This design was run with a modified .lib file in place of the original IHP SG13G2 PDK's. Gate delays, capacitances and power were changed (see the excerpt below), so these are not the results of the original IHP SG13G2. The PDK's .lef, .gds and wire RC files are unchanged.

--- src/rtl/axi_ic_pkg.sv ---
// Shared interconnect types and sizing for the read-response path.
// Master/slave counts, index widths, arbiter state encoding and response codes.
package axi_ic_pkg;
  localparam int M      = 2;
  localparam int S      = 2;
  localparam int MIDX_W = (M > 1) ? $clog2(M) : 1;
  localparam int SIDX_W = (S > 1) ? $clog2(S) : 1;
  localparam int RESP_W = 2;

  typedef enum logic {
    IDLE,
    BURST
  } rr_state_t;

  localparam logic [RESP_W-1:0] RESP_OKAY   = 2'b00;
  localparam logic [RESP_W-1:0] RESP_SLVERR = 2'b10;
endpackage

--- src/rtl/rd_track_fifo.sv ---
// In-order tracker of the master index owning each outstanding read at one slave.
// Head is combinational; a push while full is dropped even if a pop occurs that cycle.
module rd_track_fifo #(
  parameter int WIDTH = 1,
  parameter int DEPTH = 4
) (
  input  logic                       clk,
  input  logic                       rst,
  input  logic                       push,
  input  logic [WIDTH-1:0]           push_data,
  input  logic                       pop,
  output logic [WIDTH-1:0]           head,
  output logic [$clog2(DEPTH+1)-1:0] count,
  output logic                       full,
  output logic                       empty
);
  localparam int PW = (DEPTH > 1) ? $clog2(DEPTH) : 1;
  localparam int CW = $clog2(DEPTH + 1);

  logic [WIDTH-1:0] mem [DEPTH];
  logic [PW-1:0]    wr_ptr, rd_ptr;
  logic             do_push, do_pop;

  assign full    = (count == CW'(DEPTH));
  assign empty   = (count == '0);
  assign do_push = push && !full;
  assign do_pop  = pop && !empty;
  assign head    = mem[rd_ptr];

  always_ff @(posedge clk or posedge rst) begin
    if (rst) begin
      wr_ptr <= '0;
      rd_ptr <= '0;
      count  <= '0;
    end else begin
      if (do_push) wr_ptr <= (wr_ptr == PW'(DEPTH - 1)) ? '0 : wr_ptr + 1'b1;
      if (do_pop)  rd_ptr <= (rd_ptr == PW'(DEPTH - 1)) ? '0 : rd_ptr + 1'b1;
      case ({do_push, do_pop})
        2'b10:   count <= count + 1'b1;
        2'b01:   count <= count - 1'b1;
        default: count <= count;
      endcase
    end
  end

  always_ff @(posedge clk) begin
    if (do_push) mem[wr_ptr] <= push_data;
  end
endmodule

--- src/rtl/read_resp_router.sv ---
// Routes slave R bursts back to the master that issued each read; per-master round-robin, burst-locked.
// Zero-latency combinational forward; a slave stalls while its head master is busy or its tracker is empty.
module read_resp_router
  import axi_ic_pkg::*;
#(
  parameter int NUM_OUTSTANDING_TRANS = 4,
  parameter int ID_WIDTH              = 4,
  parameter int DATA_WIDTH            = 32
) (
  input  logic                    clk,
  input  logic                    rst,
  input  logic                    ar_fire,
  input  logic [MIDX_W-1:0]       ar_master,
  input  logic [SIDX_W-1:0]       ar_slave,
  output logic [S-1:0]            ar_ready,
  input  logic [S-1:0]            s_rvalid,
  input  logic [S*DATA_WIDTH-1:0] s_rdata,
  input  logic [S*ID_WIDTH-1:0]   s_rid,
  input  logic [S*RESP_W-1:0]     s_rresp,
  input  logic [S-1:0]            s_rlast,
  output logic [S-1:0]            s_rready,
  output logic [M-1:0]            m_rvalid,
  output logic [M*DATA_WIDTH-1:0] m_rdata,
  output logic [M*ID_WIDTH-1:0]   m_rid,
  output logic [M*RESP_W-1:0]     m_rresp,
  output logic [M-1:0]            m_rlast,
  input  logic [M-1:0]            m_rready,
  output logic                    err_unexpected
);
  localparam int CNT_W = $clog2(NUM_OUTSTANDING_TRANS + 1);

  logic [S-1:0][MIDX_W-1:0] head;
  logic [S-1:0][CNT_W-1:0]  count;
  logic [S-1:0]             empty, full, push, pop, err_set;
  logic [M-1:0][SIDX_W-1:0] sel;
  logic [M-1:0]             sel_vld;

  for (genvar s = 0; s < S; s++) begin : g_slv
    assign push[s]     = ar_fire && (ar_slave == SIDX_W'(s));
    assign pop[s]      = s_rvalid[s] && s_rready[s] && s_rlast[s];
    assign ar_ready[s] = !rst && (count[s] != CNT_W'(NUM_OUTSTANDING_TRANS));
    assign err_set[s]  = (s_rvalid[s] && empty[s]) || (push[s] && full[s]);

    rd_track_fifo #(.WIDTH(MIDX_W), .DEPTH(NUM_OUTSTANDING_TRANS)) u_trk (
      .clk       (clk),
      .rst       (rst),
      .push      (push[s]),
      .push_data (ar_master),
      .pop       (pop[s]),
      .head      (head[s]),
      .count     (count[s]),
      .full      (full[s]),
      .empty     (empty[s])
    );
  end

  always_ff @(posedge clk or posedge rst) begin
    if (rst)           err_unexpected <= 1'b0;
    else if (|err_set) err_unexpected <= 1'b1;
  end

  for (genvar m = 0; m < M; m++) begin : g_mst
    rr_state_t         state_q, state_d;
    logic [SIDX_W-1:0] owner_q, owner_d, rr_q, rr_d, sel_c;
    logic              vld_c;
    logic [S-1:0]      req;

    always_comb begin
      req = '0;
      for (int s = 0; s < S; s++)
        req[s] = s_rvalid[s] && !empty[s] && (head[s] == MIDX_W'(m));
    end

    always_ff @(posedge clk or posedge rst) begin
      if (rst) begin
        state_q <= IDLE;
        owner_q <= '0;
        rr_q    <= '0;
      end else begin
        state_q <= state_d;
        owner_q <= owner_d;
        rr_q    <= rr_d;
      end
    end

    always_comb begin
      int idx;
      idx     = 0;
      state_d = state_q;
      owner_d = owner_q;
      rr_d    = rr_q;
      sel_c   = '0;
      vld_c   = 1'b0;
      case (state_q)
        IDLE: begin
          for (int k = 0; k < S; k++) begin
            idx = (int'(rr_q) + k) % S;
            if (!vld_c && req[idx]) begin
              vld_c = 1'b1;
              sel_c = SIDX_W'(idx);
            end
          end
          if (vld_c && m_rready[m]) begin
            rr_d = SIDX_W'((int'(sel_c) + 1) % S);
            // Multi-beat burst locks this master to the winning slave until RLAST.
            if (!s_rlast[sel_c]) begin
              owner_d = sel_c;
              state_d = BURST;
            end
          end
        end
        BURST: begin
          sel_c = owner_q;
          vld_c = req[owner_q];
          if (vld_c && m_rready[m] && s_rlast[owner_q]) state_d = IDLE;
        end
        default: state_d = IDLE;
      endcase
    end

    assign sel[m]     = sel_c;
    assign sel_vld[m] = vld_c;
    assign m_rvalid[m] = vld_c;
    assign m_rdata[m*DATA_WIDTH +: DATA_WIDTH] =
      vld_c ? s_rdata[int'(sel_c)*DATA_WIDTH +: DATA_WIDTH] : '0;
    assign m_rid[m*ID_WIDTH +: ID_WIDTH] =
      vld_c ? s_rid[int'(sel_c)*ID_WIDTH +: ID_WIDTH] : '0;
    assign m_rresp[m*RESP_W +: RESP_W] =
      vld_c ? s_rresp[int'(sel_c)*RESP_W +: RESP_W] : '0;
    assign m_rlast[m] = vld_c ? s_rlast[sel_c] : 1'b0;
  end

  // A slave only ever talks to its head master, so each s_rready has a single source.
  always_comb begin
    s_rready = '0;
    for (int s = 0; s < S; s++) begin
      if (!empty[s] && sel_vld[head[s]] && (sel[head[s]] == SIDX_W'(s)))
        s_rready[s] = m_rready[head[s]];
    end
  end
endmodule

--- config.mk ---
export PLATFORM = ihp-sg13g2
export DESIGN_NAME = read_resp_router
export DESIGN_NICKNAME = d
export VERILOG_FILES = /design/src/rtl/axi_ic_pkg.sv /design/src/rtl/rd_track_fifo.sv /design/src/rtl/read_resp_router.sv
export SDC_FILE = /design/constraint.sdc
export NUM_CORES = 1
export LEC_CHECK = 0
export ABC_CLOCK_PERIOD_IN_PS = 6050
export BUFFER_PORTS_ARGS = -buffer_cell sg13g2_buf_2
export CORE_ASPECT_RATIO = 0.6
export CORE_MARGIN = 20
export CORE_UTILIZATION = 37
export DETAILED_ROUTE_END_ITERATION = 16
export HOLD_SLACK_MARGIN = 0.02
export LIB_FILES = /design/modified/sg13g2_stdcell_typ_1p20V_25C.lib
export PLACE_DENSITY = 0.65
export REMOVE_ABC_BUFFERS = 1
export SETUP_SLACK_MARGIN = 0.05
export SLEW_MARGIN = 20
export SYNTH_ARGS = -nofsm -noshare
export SYNTH_HDL_FRONTEND = slang
export SYNTH_SLANG_ARGS = --single-unit
--- constraint.sdc ---
create_clock -name clk -period 6.05 [get_ports clk]
set_input_delay 1.21 -clock clk [delete_from_list [all_inputs] [get_ports clk]]
set_output_delay 1.21 -clock clk [all_outputs]
set_load 0.05 [all_outputs]
--- ihp-sg13g2_excerpts/config.mk ---
# From ihp-sg13g2/config.mk (excerpt)
# The design's config.mk overrides what is set with ?=.
export DONT_USE_CELLS += \
sg13g2_lgcp_1 \
sg13g2_sighold \
sg13g2_slgcp_1 \
sg13g2_dfrbp_2
export IO_PLACER_V ?= Metal2
export IO_PLACER_H ?= Metal3
export CORE_MARGIN ?= 17.5
export PLACE_DENSITY ?= 0.65
export MIN_ROUTING_LAYER    ?= Metal2
export MAX_ROUTING_LAYER    ?= Metal5
--- ihp-sg13g2_excerpts/tech.lef ---
# From ihp-sg13g2/lef/sg13g2_tech.lef (excerpt)
LAYER Metal1
  TYPE ROUTING ;
  DIRECTION HORIZONTAL ;
  PITCH 0.42 ;
  WIDTH 0.16 ;
END Metal1
LAYER Metal2
  TYPE ROUTING ;
  DIRECTION VERTICAL ;
  PITCH 0.48 ;
  WIDTH 0.20 ;
END Metal2
LAYER Metal3
  TYPE ROUTING ;
  DIRECTION HORIZONTAL ;
  PITCH 0.42 ;
  WIDTH 0.20 ;
END Metal3
LAYER Metal4
  TYPE ROUTING ;
  DIRECTION VERTICAL ;
  PITCH 0.48 ;
  WIDTH 0.20 ;
END Metal4
LAYER Metal5
  TYPE ROUTING ;
  DIRECTION HORIZONTAL ;
  PITCH 0.42 ;
  WIDTH 0.20 ;
END Metal5
# From ihp-sg13g2/lef/sg13g2_stdcell.lef (excerpt)
SITE CoreSite
  CLASS CORE ;
  SIZE 0.48 BY 3.78 ;
END CoreSite
--- ihp-sg13g2_excerpts/setRC.tcl ---
# From ihp-sg13g2/setRC.tcl (excerpt)
# Resistance in kohm and capacitance in pF, per um of wire. Final timing uses extracted values instead.
set_layer_rc -layer Metal2 -resistance 2.53519E-03 -capacitance 1.69121E-04
set_layer_rc -layer Metal3 -resistance 1.54329E-03 -capacitance 1.82832E-04
set_layer_rc -layer Metal4 -resistance 6.31424E-04 -capacitance 1.66454E-04
set_layer_rc -layer Metal5 -resistance 6.84051E-04 -capacitance 8.57431E-05
set_wire_rc -signal -resistance 2.07259E-03 -capacitance 1.73072E-04
set_wire_rc -clock -resistance 2.48603E-03 -capacitance 1.44812E-04
--- ihp-sg13g2_excerpts/modified/cells.lib ---
/* Modified .lib (not the original IHP SG13G2 values) */
/* Excerpt of the modified library that the flow read. Cells: for some kinds of gate, the type with
   the most total area after synthesis of the first run. It also covers part of the worst setup path
   after synthesis of the first run. Some of that path's arcs have their delay table, with only the
   index points near the path's slews and loads. The other tables are samples, cut to their first
   index points. Everything else is left out. */
/* /design/modified/sg13g2_stdcell_typ_1p20V_25C.lib (modified) */
library (sg13g2_stdcell_typ_1p20V_25C) {
  delay_model : table_lookup;
  capacitive_load_unit (1,pf);
  leakage_power_unit : "1pW";
  time_unit : "1ns";
  voltage_unit : "1V";
  nom_voltage : 1.2;
  power_lut_template (POWER_7x7ds1) {
    variable_1 : input_transition_time;
    variable_2 : total_output_net_capacitance;
  }
  lu_table_template (TIMING_DELAY_7x7ds1) {
    variable_1 : input_net_transition;
    variable_2 : total_output_net_capacitance;
  }
  power_lut_template (passive_POWER_7x1ds1) {
    variable_1 : input_transition_time;
  }
  cell (sg13g2_a21oi_1) {
    area : 9.072;
    cell_leakage_power : 133.938;
    pin (Y) {
      direction : "output";
      function : "!((A1*A2)+B1)";
      timing () {
        related_pin : "A2";
        timing_sense : negative_unate;
        timing_type : combinational;
        cell_rise (TIMING_DELAY_7x7ds1) {
          index_1 ("0.0186, 0.0966");
          index_2 ("0.039, 0.0648");
          values ( \
            "0.4927, 0.758654", \
            "0.552022, 0.817885" \
          );
        }
      }
      internal_power () {
        related_pin : "B1";
        rise_power (POWER_7x7ds1) {
          index_1 ("0.0186, 0.0966, 0.174");
          index_2 ("0.001, 0.0234");
          values ( \
            "0.00310874, 0.003729", \
            "0.00302634, 0.00338401", \
            "0.00323981, 0.0032779" \
          );
        }
      }
    }
    pin (A1) {
      direction : "input";
      capacitance : 0.00277281;
      rise_capacitance : 0.00274705;
      fall_capacitance : 0.00279857;
    }
    pin (A2) {
      direction : "input";
      capacitance : 0.00280553;
      rise_capacitance : 0.00284815;
      fall_capacitance : 0.00276291;
    }
    pin (B1) {
      direction : "input";
      capacitance : 0.00264803;
      rise_capacitance : 0.0027129;
      fall_capacitance : 0.00258317;
    }
  }
  cell (sg13g2_and2_1) {
    area : 9.072;
    cell_leakage_power : 126.601;
    pin (X) {
      direction : "output";
      function : "(A*B)";
      timing () {
        related_pin : "A";
        timing_sense : positive_unate;
        timing_type : combinational;
        cell_rise (TIMING_DELAY_7x7ds1) {
          index_1 ("0.0186, 0.0966, 0.174");
          index_2 ("0.001, 0.0234");
          values ( \
            "0.101435, 0.206675", \
            "0.150685, 0.257415", \
            "0.183005, 0.290998" \
          );
        }
      }
    }
    pin (A) {
      direction : "input";
      capacitance : 0.00236458;
      rise_capacitance : 0.00236626;
      fall_capacitance : 0.00236289;
    }
    pin (B) {
      direction : "input";
      capacitance : 0.00235859;
      rise_capacitance : 0.00240823;
      fall_capacitance : 0.00230895;
    }
  }
  cell (sg13g2_buf_1) {
    area : 7.2576;
    cell_leakage_power : 107.007;
    pin (X) {
      direction : "output";
      function : "A";
      timing () {
        related_pin : "A";
        timing_sense : positive_unate;
        timing_type : combinational;
        cell_rise (TIMING_DELAY_7x7ds1) {
          index_1 ("0.0186, 0.0966, 0.174, 0.3294");
          index_2 ("0.001, 0.0234, 0.039");
          values ( \
            "0.0601381, 0.139531, 0.192258", \
            "0.100399, 0.180566, 0.233379", \
            "0.125583, 0.206643, 0.259355", \
            "0.160819, 0.245272, 0.297885" \
          );
        }
      }
    }
    pin (A) {
      direction : "input";
      capacitance : 0.00167491;
      rise_capacitance : 0.00169662;
      fall_capacitance : 0.0016532;
    }
  }
  cell (sg13g2_dfrbpq_1) {
    area : 48.9888;
    cell_leakage_power : 924.034;
    pin (Q) {
      direction : "output";
      function : "IQ";
      timing () {
        related_pin : "CLK";
        timing_sense : non_unate;
        timing_type : rising_edge;
        cell_rise (TIMING_DELAY_7x7ds1) {
          index_1 ("0.0186, 0.0966, 0.174");
          index_2 ("0.001, 0.0234, 0.039");
          values ( \
            "0.203206, 0.288023, 0.344334", \
            "0.252048, 0.337613, 0.394074", \
            "0.285418, 0.370825, 0.427272" \
          );
        }
      }
    }
    pin (CLK) {
      direction : "input";
      capacitance : 0.00207726;
      rise_capacitance : 0.00222701;
      fall_capacitance : 0.00190255;
      internal_power () {
        rise_power (passive_POWER_7x1ds1) {
          index_1 ("0.0186, 0.0966");
          values ( \
            "0.0163493, 0.0157775" \
          );
        }
      }
    }
    pin (D) {
      direction : "input";
      capacitance : 0.00106471;
      rise_capacitance : 0.00105715;
      fall_capacitance : 0.00107229;
    }
    pin (RESET_B) {
      direction : "input";
      capacitance : 0.00381499;
      rise_capacitance : 0.00382244;
      fall_capacitance : 0.00380879;
    }
    ff (IQ,IQN) {
      clear : "RESET_B'";
      clocked_on : "CLK";
      next_state : "D";
    }
  }
  cell (sg13g2_inv_1) {
    area : 5.4432;
    cell_leakage_power : 102.695;
    pin (Y) {
      direction : "output";
      function : "!(A)";
      timing () {
        related_pin : "A";
        timing_sense : negative_unate;
        timing_type : combinational;
        cell_fall (TIMING_DELAY_7x7ds1) {
          index_1 ("0.0966, 0.174");
          index_2 ("0.001, 0.0234, 0.039");
          values ( \
            "0.0480179, 0.142598, 0.188133", \
            "0.0609922, 0.183793, 0.237368" \
          );
        }
      }
    }
    pin (A) {
      direction : "input";
      capacitance : 0.00275275;
      rise_capacitance : 0.00280243;
      fall_capacitance : 0.00270308;
    }
  }
  cell (sg13g2_mux2_1) {
    area : 18.144;
    cell_leakage_power : 221.705;
    pin (X) {
      direction : "output";
      function : "(!S*A0)+(S*A1)";
      timing () {
        related_pin : "A0";
        timing_sense : positive_unate;
        timing_type : combinational;
        cell_rise (TIMING_DELAY_7x7ds1) {
          index_1 ("0.0186, 0.0966, 0.174");
          index_2 ("0.001, 0.0234");
          values ( \
            "0.104979, 0.198819", \
            "0.152169, 0.246451", \
            "0.184282, 0.27975" \
          );
        }
      }
    }
    pin (A0) {
      direction : "input";
      capacitance : 0.00241908;
      rise_capacitance : 0.00245602;
      fall_capacitance : 0.00238213;
    }
    pin (A1) {
      direction : "input";
      capacitance : 0.00250961;
      rise_capacitance : 0.0025464;
      fall_capacitance : 0.00247282;
    }
    pin (S) {
      direction : "input";
      capacitance : 0.00439377;
      rise_capacitance : 0.00443403;
      fall_capacitance : 0.00435351;
    }
  }
  cell (sg13g2_nand2_1) {
    area : 7.2576;
    cell_leakage_power : 151.929;
    pin (Y) {
      direction : "output";
      function : "!(A*B)";
      timing () {
        related_pin : "B";
        timing_sense : negative_unate;
        timing_type : combinational;
        cell_fall (TIMING_DELAY_7x7ds1) {
          index_1 ("0.0966, 0.174, 0.3294");
          index_2 ("0.001, 0.0234, 0.039");
          values ( \
            "0.0984958, 0.272349, 0.378721", \
            "0.122052, 0.323992, 0.435603", \
            "0.15235, 0.408517, 0.534095" \
          );
        }
      }
      internal_power () {
        related_pin : "B";
        rise_power (POWER_7x7ds1) {
          index_1 ("0.0186, 0.0966");
          index_2 ("0.001, 0.0234, 0.039");
          values ( \
            "0.00270459, 0.00290915, 0.00287493", \
            "0.00249308, 0.00272041, 0.00272762" \
          );
        }
      }
    }
    pin (A) {
      direction : "input";
      capacitance : 0.0031168;
      rise_capacitance : 0.00316185;
      fall_capacitance : 0.00307176;
    }
    pin (B) {
      direction : "input";
      capacitance : 0.00321637;
      rise_capacitance : 0.00334371;
      fall_capacitance : 0.00308902;
    }
  }
  cell (sg13g2_nor2_1) {
    area : 7.2576;
    cell_leakage_power : 85.4112;
    pin (Y) {
      direction : "output";
      function : "!(A+B)";
      timing () {
        related_pin : "A";
        timing_sense : negative_unate;
        timing_type : combinational;
        cell_rise (TIMING_DELAY_7x7ds1) {
          index_1 ("0.0186, 0.0966");
          index_2 ("0.001, 0.0234");
          values ( \
            "0.0704725, 0.290501", \
            "0.110226, 0.342787" \
          );
        }
      }
    }
    pin (A) {
      direction : "input";
      capacitance : 0.0031319;
      rise_capacitance : 0.00310255;
      fall_capacitance : 0.00316126;
    }
    pin (B) {
      direction : "input";
      capacitance : 0.00300663;
      rise_capacitance : 0.00308255;
      fall_capacitance : 0.0029307;
    }
  }
  cell (sg13g2_o21ai_1) {
    area : 9.072;
    cell_leakage_power : 126.64;
    pin (Y) {
      direction : "output";
      function : "!((A1+A2)*B1)";
      timing () {
        related_pin : "A2";
        timing_sense : negative_unate;
        timing_type : combinational;
        cell_rise (TIMING_DELAY_7x7ds1) {
          index_1 ("0.0186, 0.0966, 0.174");
          index_2 ("0.001, 0.0234, 0.039");
          values ( \
            "0.0970831, 0.359164, 0.537402", \
            "0.14591, 0.418307, 0.597129", \
            "0.18018, 0.47608, 0.655629" \
          );
        }
      }
    }
    pin (A1) {
      direction : "input";
      capacitance : 0.00262981;
      rise_capacitance : 0.00270206;
      fall_capacitance : 0.00255756;
    }
    pin (A2) {
      direction : "input";
      capacitance : 0.00260567;
      rise_capacitance : 0.00275148;
      fall_capacitance : 0.00245985;
    }
    pin (B1) {
      direction : "input";
      capacitance : 0.00250351;
      rise_capacitance : 0.0025737;
      fall_capacitance : 0.00243332;
    }
  }
  cell (sg13g2_or3_1) {
    area : 12.7008;
    cell_leakage_power : 187.761;
    pin (X) {
      direction : "output";
      function : "(A+B+C)";
    }
    pin (A) {
      direction : "input";
      capacitance : 0.0020235;
      rise_capacitance : 0.00203175;
      fall_capacitance : 0.00201525;
    }
    pin (B) {
      direction : "input";
      capacitance : 0.00197155;
      rise_capacitance : 0.00200022;
      fall_capacitance : 0.00194289;
    }
    pin (C) {
      direction : "input";
      capacitance : 0.0018744;
      rise_capacitance : 0.00194952;
      fall_capacitance : 0.00179929;
    }
  }
  cell (sg13g2_or4_1) {
    area : 14.5152;
    pin (X) {
      direction : "output";
      function : "(A+B+C+D)";
      timing () {
        related_pin : "A";
        timing_sense : positive_unate;
        timing_type : combinational;
        cell_fall (TIMING_DELAY_7x7ds1) {
          index_1 ("0.0186, 0.0966");
          index_2 ("0.001, 0.0234, 0.039");
          values ( \
            "0.225453, 0.330683, 0.38037", \
            "0.257137, 0.362342, 0.412898" \
          );
        }
      }
    }
    pin (A) {
      direction : "input";
      capacitance : 0.00201852;
      rise_capacitance : 0.0020288;
      fall_capacitance : 0.00200825;
    }
    pin (B) {
      direction : "input";
      capacitance : 0.00194778;
      rise_capacitance : 0.00197516;
      fall_capacitance : 0.00192041;
    }
    pin (C) {
      direction : "input";
      capacitance : 0.00192222;
      rise_capacitance : 0.00196199;
      fall_capacitance : 0.00188247;
    }
    pin (D) {
      direction : "input";
      capacitance : 0.00185819;
      rise_capacitance : 0.00193952;
      fall_capacitance : 0.00177685;
    }
  }
  cell (sg13g2_tiehi) {
    area : 7.2576;
    cell_leakage_power : 54.5821;
    pin (L_HI) {
      direction : "output";
      function : "1";
    }
  }
  cell (sg13g2_xnor2_1) {
    area : 14.5152;
    cell_leakage_power : 303.837;
    pin (Y) {
      direction : "output";
      function : "!(A^B)";
      timing () {
        related_pin : "A";
        timing_sense : non_unate;
        timing_type : combinational;
        cell_rise (TIMING_DELAY_7x7ds1) {
          index_1 ("0.0186, 0.0966");
          index_2 ("0.001, 0.0234, 0.039");
          values ( \
            "0.0543961, 0.186415, 0.276347", \
            "0.0819378, 0.218583, 0.308879" \
          );
        }
      }
    }
    pin (A) {
      direction : "input";
      capacitance : 0.00477852;
      rise_capacitance : 0.00480673;
      fall_capacitance : 0.00475031;
    }
    pin (B) {
      direction : "input";
      capacitance : 0.00432506;
      rise_capacitance : 0.00434317;
      fall_capacitance : 0.00430696;
    }
  }
}
(results with the modified .lib)
* Yosys cells after proc, flatten, opt, wreduce, memory -nomap -nowiden *
Memories as Yosys holds them, arrays and structs flattened.
Index checks and enable logic that the tools add are counted.

storage, ports and cells
  register bits = 21
  bits in latches = 0
  memory bits (writable) = 8
  ROM bits = 0
  bits of input ports = 87
  output and inout port bits = 85
  word-level logic and storage cells = 203
  memories kept = 2

operators by class
  $add $sub $neg = 12
  $mul = 0
  div/mod/pow operators = 0
  order comparisons = 12
  equal/unequal tests = 12
  shifts and indexed selects = 6
  multiplexer cells = 84
  bitwise gates (word level) = 10
  reductions and logical operators = 52

memory list
  memory              words  width  rd ports  clocked after memory_dff  write ports  RTL line             RTL
  g_slv[0].u_trk.mem  4      1      1         0                         1            rd_track_fifo.sv:20  logic [WIDTH-1:0] mem [DEPTH];
  g_slv[1].u_trk.mem  4      1      1         0                         1            rd_track_fifo.sv:20

operator list
  cell                                                                   number
  64-bit by 7-bit indexed part select with 32-bit output                 2
  1-bit 2-to-1 mux                                                       66
  32-bit 2-to-1 mux                                                      2
  1-bit logical AND                                                      34
  1-bit by 2-bit < comparator with 1-bit output (second input constant)  10
  8-bit by 4-bit indexed part select with 4-bit output                   2
  2-bit == test (second input constant)                                  6
  2-bit 2-to-1 mux                                                       6
  1-bit one-hot mux with 2 select lines                                  6
  3-bit one-hot mux with 2 select lines                                  2
  2-bit by 1-bit adder with 2-bit output (second input constant)         4
  4-bit 2-to-1 mux                                                       2
  1-bit inverter                                                         8
  4-bit by 3-bit indexed part select with 2-bit output                   2
  1-bit logical NOT                                                      7
  3-bit by 1-bit adder with 3-bit output (second input constant)         2
  3-bit == test (second input constant)                                  2
  3-bit logical NOT                                                      2
  2-bit by 3-bit < comparator with 1-bit output (second input constant)  2
  3-bit inequality test (second input constant)                          2
  3-bit AND reduction                                                    2
  3-bit by 1-bit subtractor with 3-bit output (second input constant)    2
  1-bit adder (second input constant)                                    4
  2-bit by 1-bit == test with 1-bit output (second input constant)       2
  other kinds (5)                                                        9

* Longest topological paths before layout *
Gate-level depths: netlist of the first run.

  depth in word-level cells = 23
  gate-level depth with buffers = 11
  mapped depth without buffers = 8

* Hierarchy *
From an unflattened synthesis of the first run, not the netlist that was laid out.

unflattened totals
  cells, all modules = 432
  area total of the unflattened synthesis = 5263.7 um2

by module, submodules not included
  module                           times used  cells each  area an instance (um2)  sequential area each (um2)
  read_resp_router                 1           312         2919.5                  342.9
  rd_track_fifo at g_slv[0].u_trk  1           60          1183.0                  538.9
  rd_track_fifo at g_slv[1].u_trk  1           60          1161.2                  538.9

* Worst setup path before layout of the first run *
No wires, ideal clock.

  path kind = input to output
  start point = in s_rvalid[1]
  end point = out m_rdata[22]
  arrival = 3147 ps
  required time = 4840 ps
  slack = 1693 ps
  stages = 9
  buffers on the path = 4
  cells stage by stage = buf_1 inv_1 or4_1 o21ai_1 buf_1 buf_1 buf_1 nand2_1 a21oi_1

on the way
  longest elaborated chain between the ends = 13
  elaborated cells on any way between the ends = 22
  classes of those cells = shift: 1; mux: 17; reduce/logical: 4

RTL lines
  element                                                 RTL line                 RTL
  start: declaration                                      read_resp_router.sv:16   input logic [S-1:0] s_rvalid,
  1-bit logical AND (*) (2 in a row)                      read_resp_router.sv:71   req[s] = s_rvalid[s] && !empty[s] && (head[s] == MIDX_W'(m));
  1-bit 2-to-1 mux (not written as such) (2 in a row)     read_resp_router.sv:98   if (!vld_c && req[idx]) begin
  1-bit 2-to-1 mux                                        read_resp_router.sv:98
  1-bit 2-to-1 mux                                        read_resp_router.sv:94   case (state_q)
  1-bit logical NOT                                       read_resp_router.sv:98
  1-bit logical AND                                       read_resp_router.sv:98
  1-bit 2-to-1 mux                                        read_resp_router.sv:98
  1-bit 2-to-1 mux                                        read_resp_router.sv:94
  1-bit one-hot mux with 2 select lines                   read_resp_router.sv:94
  64-bit by 7-bit indexed part select with 32-bit output  read_resp_router.sv:125  vld_c ? s_rdata[int'(sel_c)*DATA_WIDTH +: DATA_WIDTH] : '0;
  32-bit 2-to-1 mux (*)                                   read_resp_router.sv:125
  end: declaration                                        read_resp_router.sv:23   output logic [M*DATA_WIDTH-1:0] m_rdata,

Mark *: on every way between the ends. The rest lies on a longest branch, timed or not. The select of a mux whose other input is x is not followed.

* Worst setup path in the final report of the first run *
  start point = in s_rvalid[0]
  end point = out m_rdata[8]

The elaborated chain is that of the path after synthesis.

* Cells and area after synthesis of the first run, for the excerpt's cell types *
cells by type
  cell type         number  total area (um2)
  dfrbpq_1          29      1420.7
  nand2_1           169     1226.5
  a21oi_1           87      789.3
  buf_1             44      319.3
  mux2_1            10      181.4
  nor2_1            24      174.2
  xnor2_1           11      159.7
  o21ai_1           16      145.2
  inv_1             17      92.5
  and2_1            6       54.4
  or3_1             2       25.4
  or4_1             1       14.5
  tiehi             1       7.3
  other types (20)  61      774.6
  all cells         478     5385.0

* Cell delays on the worst setup path before layout of the first run *
No wires, ideal clock.

launch
  path kind = input to output
  input arrival = 1.2100 ns

arcs
  cell type  arc      edges         slew at the input (ns)  load capacitance (pF)  arc delay (ns)  arrival at the output (ns)
  buf_1      A to X   rise to rise  0.0000                  0.0197                 0.1167          1.3267
  inv_1      A to Y   rise to fall  0.1074                  0.0080                 0.0806          1.4073
  or4_1      A to X   fall to fall  0.0568                  0.0054                 0.2616          1.6689
  o21ai_1    A2 to Y  fall to rise  0.0602                  0.0017                 0.1314          1.8004
  buf_1      A to X   rise to rise  0.1065                  0.0085                 0.1304          1.9308
  buf_1      A to X   rise to rise  0.0571                  0.0318                 0.1882          2.1190
  buf_1      A to X   rise to rise  0.1665                  0.0334                 0.2380          2.3570
  nand2_1    B to Y   rise to fall  0.1753                  0.0028                 0.1382          2.4952
  a21oi_1    A2 to Y  fall to rise  0.0782                  0.0500                 0.6514          3.1466

end of the path
  arrival = 3.1466 ns
  required time = 4.8400 ns
  slack = 1.6934 ns

(results with the modified .lib)
==> qor.yml, run 1 <==
run_status:
  status: "completed"
sta:
  finalHoldViolations: 0
  slew_headroom: 0.703
  fmax_mhz: 209
  tightest_slew_ps: 745
  final.min_clock_period_ps: 4790
  drv_fanout: 0
  tns_ps: 0
  rsz0062_at_grt: "no"
  fin_crit_sh: 0.792
  fin_skew_ps: 2.99
  setup_viol: 0
  maxSlewViolCount: 0
cts:
  cts.sinks: 29
  h-tree-depth: 3
  holdBufCountCts: 0
  clk-insertion-delay-late_ps: 200
  root_buffer: "buf_8"
  cts_tree: "done"
  cts.clk_slew.worst_paths_ps: 30
  cts_setup_buffers: 0
  cts_buffer_depth: 2
  numCtsBuffers: 9
  cts_repair_resize_count: 0
setup_path:
  path_class: "in2out"
  path_buf_inv: 5
  crit-reg2reg-launch: "g_slv[0].u_trk.rd_ptr[0]"
  crit_path_top_delay_cell: "nor4_1"
  cp_max_fo: 8
  critPathLaunch: "s_rvalid[0]"
  end_kind: "primary output"
  start_kind: "primary input"
  cpLargestDelayFamily: "simple AND/OR/NAND/NOR gates"
  cp_data_arrival_time_ps: 3580
  crit_required_ps: 4840
  cp_cell_sequence: "buf_2 -> inv_1 -> nor4_1 -> nor2_1 -> nor2_1 -> buf_1 -> buf_1 -> nand2_1 -> a21oi_1 -> buf_2"
  cpPeakStageDelay_ps: 440
logic_synthesis:
  avgSynthCellArea_um2: 11.3
  syn-cell-area_um2: 5390
  ys_types: 33
  yosysTopAreaCell: "dfrbpq_1"
  synth_top_area_share: 0.264
  synth_seq_cells: 29
  synth_area_leaders: "dfrbpq_1, nand2_1, a21oi_1"
  yosysWarnings: 1
  synthCells: 478
  synth_most_common_cell: "nand2_1"
  netlist_top_cells_count: "nand2_1, a21oi_1, buf_1"
  ys.flop_type: "dfrbpq_1"
  ys_seq_area_frac: 0.264
drt:
  metal3_length_um: 7640
  via_per_inst: 5.72
  vias: 3755
  drt_iter0_markers: 222
  drc_errors: 0
  wl_um: 17200
  drt_pass1_iterations: 4
  dr_wl_metal4_um: 318
  routedWlPerCell_um: 26.2
  drt-metal2-wl_um: 9230
  ant_nets: 0
global_route:
  antenna_found_initial: 0
  grt_max_degree: 9
  grt_usage: 0.0847
  grt_pass1_vias: 3834
  grt_first_pass_wirelength_um: 25500
  grt-ovfl-total: 0
finish:
  area_growth_pct: 31.9
  stdcell_count: 656
  post-route-util: 0.503
  nets: 742
  n_antenna_cell: 0
  drive_gt1_frac: 0.287
floorplanning:
  fp.dieArea_um2: 26100
  boundaryPins: 172
  die_w_um: 196
  core_area_um2: 14100
  tapCellCount: 0
  initial_core_util: 0.382
  die_y_um: 133
  core.rowCount: 24
placement:
  dp_cells: 644
  io_buffers: 171
  gp_congestion: 0.591
  dp_hpwl_um: 14700
hold_path:
  hold_path_class: "reg2reg"
  min-delay-start: "g_slv[1].u_trk.rd_ptr[1]"
run:
  drv_cap: 0
worst reg2reg max path, delay by kind of cell (launching register included):
kind,cells,stage delay (ps)
AO/OA/AOI/OAI,3,970
buffers and inverters,1,220
flip-flops,1,260
multiplexers,1,480
AND/OR/NAND/NOR,3,1000
layout make-up:
class | count | area [um^2]
multi-input cells | 378 | 3440
tie cells | 8 | 58.1
clock buffers | 12 | 240
repair buffers | 212 | 1850
inverters | 17 | 92.5
fillers | 885 | 7010
flip-flops and latches | 29 | 1420
through the flow:
step	setup slack (ps)	instance area (um^2)	hold slack [ps]
final	1260	7100	353
after global routing	1100	7100	368
after CTS	1320	7100	357
after detailed placement	1330	6860	347
after global placement	1410	6860	343
after floorplan	500	5020	326
placed cells by master (no fill, tap or decap), types with 2 or more instances in the layout:
master    count
buf_2       174
nand2_1     169
a21oi_1      87
buf_1        41
dfrbpq_1     29
nor2_1       24
inv_1        17
o21ai_1      16
xnor2_1      11
mux2_1       10
buf_8         9
tiehi         8
nor3_1        7
nand4_1       7
and2_1        6
nor2b_1       4
nand3_1       4
a22oi_1       4
nor4_1        3
nor4_2        3
a221oi_1      3
xor2_1        3
nand3b_1      3
mux4_1        2
or3_1         2
nor3_2        2
and4_1        2
and3_1        2
state kept, by name, summed over array words and instances, names as in the netlist:
register and cells:
err_unexpected 1, g_mst.owner_q 2, g_mst.rr_q 2, g_mst.state_q 2, g_slv.u_trk.count 6, g_slv.u_trk.mem 8, g_slv.u_trk.rd_ptr 4, g_slv.u_trk.wr_ptr 4
worst paths after layout:
check | cells after the start | slack [ps] | to
max in group asynchronous | 3 | 4240 | g_mst[1].rr_q
worst min-delay path | 1 | 350 | g_slv[1].u_trk.rd_ptr[1]
worst min register to register | 1 | 350 | g_slv[1].u_trk.rd_ptr[1]
worst max-delay path | 10 | 1260 | m_rdata[8]
min in group asynchronous | 2 | 1440 | g_slv[0].u_trk.wr_ptr[1]
worst max register to register | 8 | 2810 | g_slv[0].u_trk.count[1]
metal layers:
| metal | up-vias | part of all wire | global-route usage |
|---|---|---|---|
| Metal5 | - | 0.0014 | 0 |
| Metal4 | 2 | 0.018 | 0 |
| Metal1 | 1941 | - | - |
| Metal2 | 1741 | 0.54 | 0.206 |
| Metal3 | 71 | 0.44 | 0.141 |
kinds of logic (layout without fill, tap and decap cells):
group	Yosys count	count (layout)	synth area share
buffers and inverters	70	241	0.0954
other	1	8	0.00135
muxes	12	12	0.0478
and+or+nand+nor	241	241	0.362
DFF	29	29	0.264
xor gates and xnor gates	14	14	0.0377
AOI/OAI and AO/OA	111	111	0.192
Power of run 1 is left out: the tool's default activity adds up to more than one toggle a clock period on the data nets, which glitch-free logic cannot reach.
==> run 2: changes to the inputs <==
--- a/config.mk
+++ b/config.mk
@@ -5,7 +5,7 @@
 export SDC_FILE = /design/constraint.sdc
 export NUM_CORES = 1
 export LEC_CHECK = 0
-export ABC_CLOCK_PERIOD_IN_PS = 6050
+export ABC_CLOCK_PERIOD_IN_PS = 4600
 export BUFFER_PORTS_ARGS = -buffer_cell sg13g2_buf_2
 export CORE_ASPECT_RATIO = 0.6
 export CORE_MARGIN = 20
==> constraint.sdc (replaced) <==
create_clock -name clk -period 4.6 [get_ports clk]
set_input_delay 0.92 -clock clk [delete_from_list [all_inputs] [get_ports clk]]
set_output_delay 0.92 -clock clk [all_outputs]
set_load 0.05 [all_outputs]
(results with the modified .lib)
==> qor.yml, run 2 (synthesis gave the netlist of run 1 again) <==
cts:
  h-tree-depth: 3  # unchanged
  numCtsBuffers: 9  # unchanged
  holdBufCountCts: 0  # unchanged
  clk-insertion-delay-late_ps: 190  # about the same
  cts_buffer_depth: 2  # unchanged
  cts.clk_slew.worst_paths_ps: 30  # about the same
  cts_repair_resize_count: 0  # unchanged
  cts.sinks: 29  # unchanged
  cts_tree: "done"
  cts_setup_buffers: 0  # unchanged
  root_buffer: "buf_8"
setup_path:
  path_class: "in2out"
  cp_data_arrival_time_ps: 2960  # -620 ps
  crit-reg2reg-launch: "g_slv[0].u_trk.rd_ptr[0]"
  critPathLaunch: "s_rvalid[0]"
  crit_required_ps: 3680  # -1160 ps
  reg2reg_depth: 8  # unchanged
  r2r_setup_slack_ps: 1100  # -1710 ps
  start_kind: "primary input"
  end_kind: "primary output"
  cp_max_fo: 8  # unchanged
sta:
  rsz0062_at_grt: "no"
  final.min_clock_period_ps: 3880
  fin_skew_ps: 3.20  # +0.208 ps
  fin_crit_sh: 0.844
  finalHoldViolations: 0  # unchanged
  setup_ws_ps: 720  # -540 ps
  setup_viol: 0  # unchanged
  maxSlewViolCount: 0  # unchanged
  drv_fanout: 0  # unchanged
  slew_headroom: 0.676  # -0.0265
  fmax_mhz: 258
  tightest_slew_ps: 812  # +66.3 ps
drt:
  ant_nets: 0  # unchanged
  drc_errors: 0  # unchanged
  drt_pass1_iterations: 4  # unchanged
  via_per_inst: 5.69  # -0.66%
  routedWlPerCell_um: 26.2  # about the same
  wl_um: 17300  # +0.53%
  drt_iter0_markers: 175  # -21%
  vias: 3753  # -0.053%
run_status:
  status: "completed"
finish:
  largest_register_ffs: 8  # unchanged
  post-route-util: 0.506  # +0.00219
  top_register: "g_slv.u_trk.mem"
  n_antenna_cell: 0  # unchanged
  mostFrequentLayoutCell: "buf_2"
  nets: 746  # +0.54%
  area_growth_pct: 32.5
  largest_registers: "g_slv.u_trk.mem (8), g_slv.u_trk.count (6)"
  num-fill-cells: 881  # -0.45%
  layout_common_cells: "buf_2, nand2_1, a21oi_1, buf_1, dfrbpq_1"
  drive_gt1_frac: 0.286  # about the same
  design_area_um2: 7130  # +0.43%
placement:
  io_buffers: 171  # unchanged
  gp_congestion: 0.601  # +1.7%
  place_ws_ps: 723  # -610 ps
  placed_cell_area_um2: 6890  # +0.45%
  dp_hpwl_um: 14900  # +1.2%
global_route:
  grt_max_degree: 9  # unchanged
  grt_usage: 0.0832  # -0.00154
  grt-ovfl-total: 0  # unchanged
  antenna_found_initial: 0  # unchanged
  grt_pass1_vias: 3776  # -1.5%
  grt_first_pass_wirelength_um: 25100  # -1.5%
floorplanning:
  die_w_um: 196  # unchanged
  die_y_um: 133  # unchanged
  fp.dieArea_um2: 26100  # unchanged
  core_area_um2: 14100  # unchanged
  core.rowCount: 24  # unchanged
  initial_core_util: 0.382  # unchanged
  boundaryPins: 172  # unchanged
  tapCellCount: 0  # unchanged
hold_path:
  hold_path_depth: 1  # unchanged
  hold_path_class: "reg2reg"
  min-delay-start: "g_slv[0].u_trk.rd_ptr[1]"
run:
  drv_cap: 0  # unchanged
run 2: cell count changes in the layout (fill, tap and decap cells not counted), sizes merged:
cell and change:
buf +4
run 2: worst paths after layout:
path / endpoint
setup reg to reg: g_slv[0].u_trk.count[1]
max in group asynchronous: g_slv[1].u_trk.rd_ptr[0]
hold / removal: g_slv[0].u_trk.rd_ptr[1]
setup / recovery: m_rdata[24]
hold reg to reg: g_slv[0].u_trk.rd_ptr[1]
min in group asynchronous: g_slv[0].u_trk.wr_ptr[1]
run 2: layout make-up:
type                       count  area, um^2  area share
clock buffer                  12         240      0.0336
sequential                    29        1420       0.199
inverter                      17        92.5      0.0130
timing repair buffer         216        1880       0.263
multi-input combinational    378        3440       0.483
tie                            8        58.1     0.00814
run 2: critical path: stages:
cell     delay, ps
buf_2          110
inv_1          100
nor4_1         440
o21ai_1        560
buf_1          180
buf_1          160
nand2_1        110
a21oi_1        170
buf_2          210
run 2: metal layers:
metal | up-vias | global-route usage | wire (um) | share of wire
Metal5 | - | 0 | 0 | 0
Metal4 | 0 | 0 | 315 | 0.018
Metal2 | 1734 | 0.209 | 9540 | 0.55
Metal3 | 72 | 0.134 | 7450 | 0.43
Metal1 | 1947 | - | - | -
run 2: through the flow:
| stage | hold slack, ps | std cells | setup TNS, ps |
|---|---|---|---|
| 2_1_floorplan | 326 | 432 | -22250 |
| 3_3_place_gp | 340 | 648 | 0 |
| 3_5_place_dp | 342 | 648 | 0 |
| 4_1_cts | 352 | 660 | 0 |
| 5_1_grt | 370 | 660 | 0 |
| 6_report | 351 | 660 | 0 |
Power of run 2 is left out for the same reason.
==> run 3: changes to the inputs <==
--- a/config.mk
+++ b/config.mk
@@ -5,7 +5,7 @@
 export SDC_FILE = /design/constraint.sdc
 export NUM_CORES = 1
 export LEC_CHECK = 0
-export ABC_CLOCK_PERIOD_IN_PS = 4600
+export ABC_CLOCK_PERIOD_IN_PS = 3800
 export BUFFER_PORTS_ARGS = -buffer_cell sg13g2_buf_2
 export CORE_ASPECT_RATIO = 0.6
 export CORE_MARGIN = 20
==> constraint.sdc (replaced) <==
create_clock -name clk -period 3.8 [get_ports clk]
set_input_delay 0.76 -clock clk [delete_from_list [all_inputs] [get_ports clk]]
set_output_delay 0.76 -clock clk [all_outputs]
set_load 0.05 [all_outputs]
(results with the modified .lib)
==> qor.yml, run 3 (synthesis gave the netlist of run 1 again) <==
finish:
  stdcell_count: 664  # +0.61%
  n_antenna_cell: 0  # unchanged
  largest_register_ffs: 8  # unchanged
  area_growth_pct: 33.6
  mostFrequentLayoutCell: "buf_2"
  top_register: "g_slv.u_trk.mem"
  layout_common_cells: "buf_2, nand2_1, a21oi_1, buf_1, dfrbpq_1"
  nets: 750  # +0.54%
  largest_registers: "g_slv.u_trk.mem (8), g_slv.u_trk.count (6)"
  drive_gt1_frac: 0.297  # +0.0103
drt:
  drt_iter0_markers: 183  # +4.6%
  drc_errors: 0  # unchanged
  ant_nets: 0  # unchanged
  via_per_inst: 5.85  # +2.8%
  routedWlPerCell_um: 26.6  # +1.6%
  vias: 3882  # +3.4%
  dr_wl_metal4_um: 620  # +97%
  drt-metal2-wl_um: 9400  # -1.5%
  metal3_length_um: 7660  # +2.8%
  drt_pass1_iterations: 4  # unchanged
  wl_um: 17700  # +2.2%
  maxUsedRoutingLayer: "Metal4"
sta:
  fin_crit_sh: 0.903
  worst_hold_slack_ps: 348  # -3.33 ps
  fin_skew_ps: 2.87  # -0.334 ps
  maxSlewViolCount: 0  # unchanged
  finalHoldViolations: 0  # unchanged
  drv_fanout: 0  # unchanged
  fmax_mhz: 291
  rsz0062_at_grt: "no"
  final.min_clock_period_ps: 3430
  setup_viol: 0  # unchanged
  slew_headroom: 0.759  # +0.0824
  tightest_slew_ps: 605  # -207 ps
floorplanning:
  initial_core_util: 0.382  # unchanged
  core.rowCount: 24  # unchanged
  boundaryPins: 172  # unchanged
  tapCellCount: 0  # unchanged
  die_y_um: 133  # unchanged
  die_w_um: 196  # unchanged
  core_area_um2: 14100  # unchanged
  fp.dieArea_um2: 26100  # unchanged
setup_path:
  r2r_end: "g_slv[0].u_trk.count[1]"
  cp_data_arrival_time_ps: 2670  # -290 ps
  reg2reg_depth: 8  # unchanged
  end_kind: "primary output"
  crit_required_ps: 3040  # -640 ps
  r2r_setup_slack_ps: 880  # -220 ps
  path_class: "reg2out"
  crit-reg2reg-launch: "g_slv[1].u_trk.rd_ptr[0]"
  start_kind: "flip-flop"
  cp_max_fo: 8  # unchanged
global_route:
  antenna_found_initial: 0  # unchanged
  grt_max_degree: 9  # unchanged
  grt-ovfl-total: 0  # unchanged
  grt_pass1_vias: 3942  # +4.4%
  grt_first_pass_wirelength_um: 26300  # +4.5%
  grt_usage: 0.0869  # +0.00371
cts:
  root_buffer: "buf_8"
  cts.sinks: 29  # unchanged
  numCtsBuffers: 9  # unchanged
  cts_buffer_depth: 2  # unchanged
  clk-insertion-delay-late_ps: 190  # about the same
  h-tree-depth: 3  # unchanged
  cts_tree: "done"
  cts.clk_slew.worst_paths_ps: 30  # about the same
placement:
  io_buffers: 171  # unchanged
  gp_congestion: 0.594  # -1.2%
  dp_hpwl_um: 15000  # +0.83%
  dp_cells: 651  # +0.46%
hold_path:
  hold_path_depth: 1  # unchanged
  hold_path_class: "reg2reg"
  min-delay-start: "g_slv[0].u_trk.rd_ptr[1]"
  min_to: "g_slv[0].u_trk.rd_ptr[1]"
run:
  drv_cap: 0  # unchanged
run_status:
  status: "completed"
-- run 3: cell types whose count changed in the layout (fill, tap and decap cells not counted), sizes merged --
cell	delta
buf	+4
-- run 3: cell type report --
| type | instances | area (um^2) |
|---|---|---|
| Multi-Input combinational cell | 378 | 3460 |
| Tie cell | 8 | 58.1 |
| Sequential cell | 29 | 1420 |
| Timing Repair Buffer | 220 | 1920 |
| Clock buffer | 12 | 240 |
| Inverter | 17 | 92.5 |
| Fill cell | 897 | 6920 |
-- run 3: worst max-delay path: stages, from the launching register on --
cell and delay, ps:
dfrbpq_1 260, mux4_1 440, and4_1 350, a21o_1 340, buf_1 270, buf_1 260, nand2_1 150, a21oi_1 180
buf_2 230
-- run 3: worst max-delay path by stage --
stage                     slack, ps          end  cells after the start                      from
after floorplan                -850   m_rdata[0]                      5               s_rvalid[1]
after global placement          360     m_rid[5]                      8               s_rvalid[0]
after detailed placement        200  m_rdata[22]                     10               s_rvalid[0]
after CTS                       120  m_rdata[60]                      8  g_slv[0].u_trk.rd_ptr[0]
after global routing            140  m_rdata[43]                      8  g_slv[1].u_trk.rd_ptr[0]
final                           370  m_rdata[43]                      8  g_slv[1].u_trk.rd_ptr[0]
-- run 3: what timing repair did --
action | CTS | global route
hold buffers | 0 | 0
gates resized for setup | 0 | 3
endpoints found under the setup margin | 0 | 36
setup buffers | 0 | 1
-- run 3: per-layer routing --
layer | track usage | up-vias
Metal5 | 0 | -
Metal4 | 0.000872 | 0
Metal3 | 0.140 | 119
Metal2 | 0.217 | 1812
Metal1 | - | 1951
-- run 3: metrics by stage --
stage	setup slack, ps	cell area, um^2	setup TNS [ps]	utilization
final	367	7190	0	0.510
after global routing	145	7190	0	0.510
after CTS	121	7160	0	0.508
after detailed placement	204	6920	0	0.491
after global placement	359	6920	0	0.491
after floorplan	-850	5020	-61620	-
Power of run 3 is left out for the same reason.
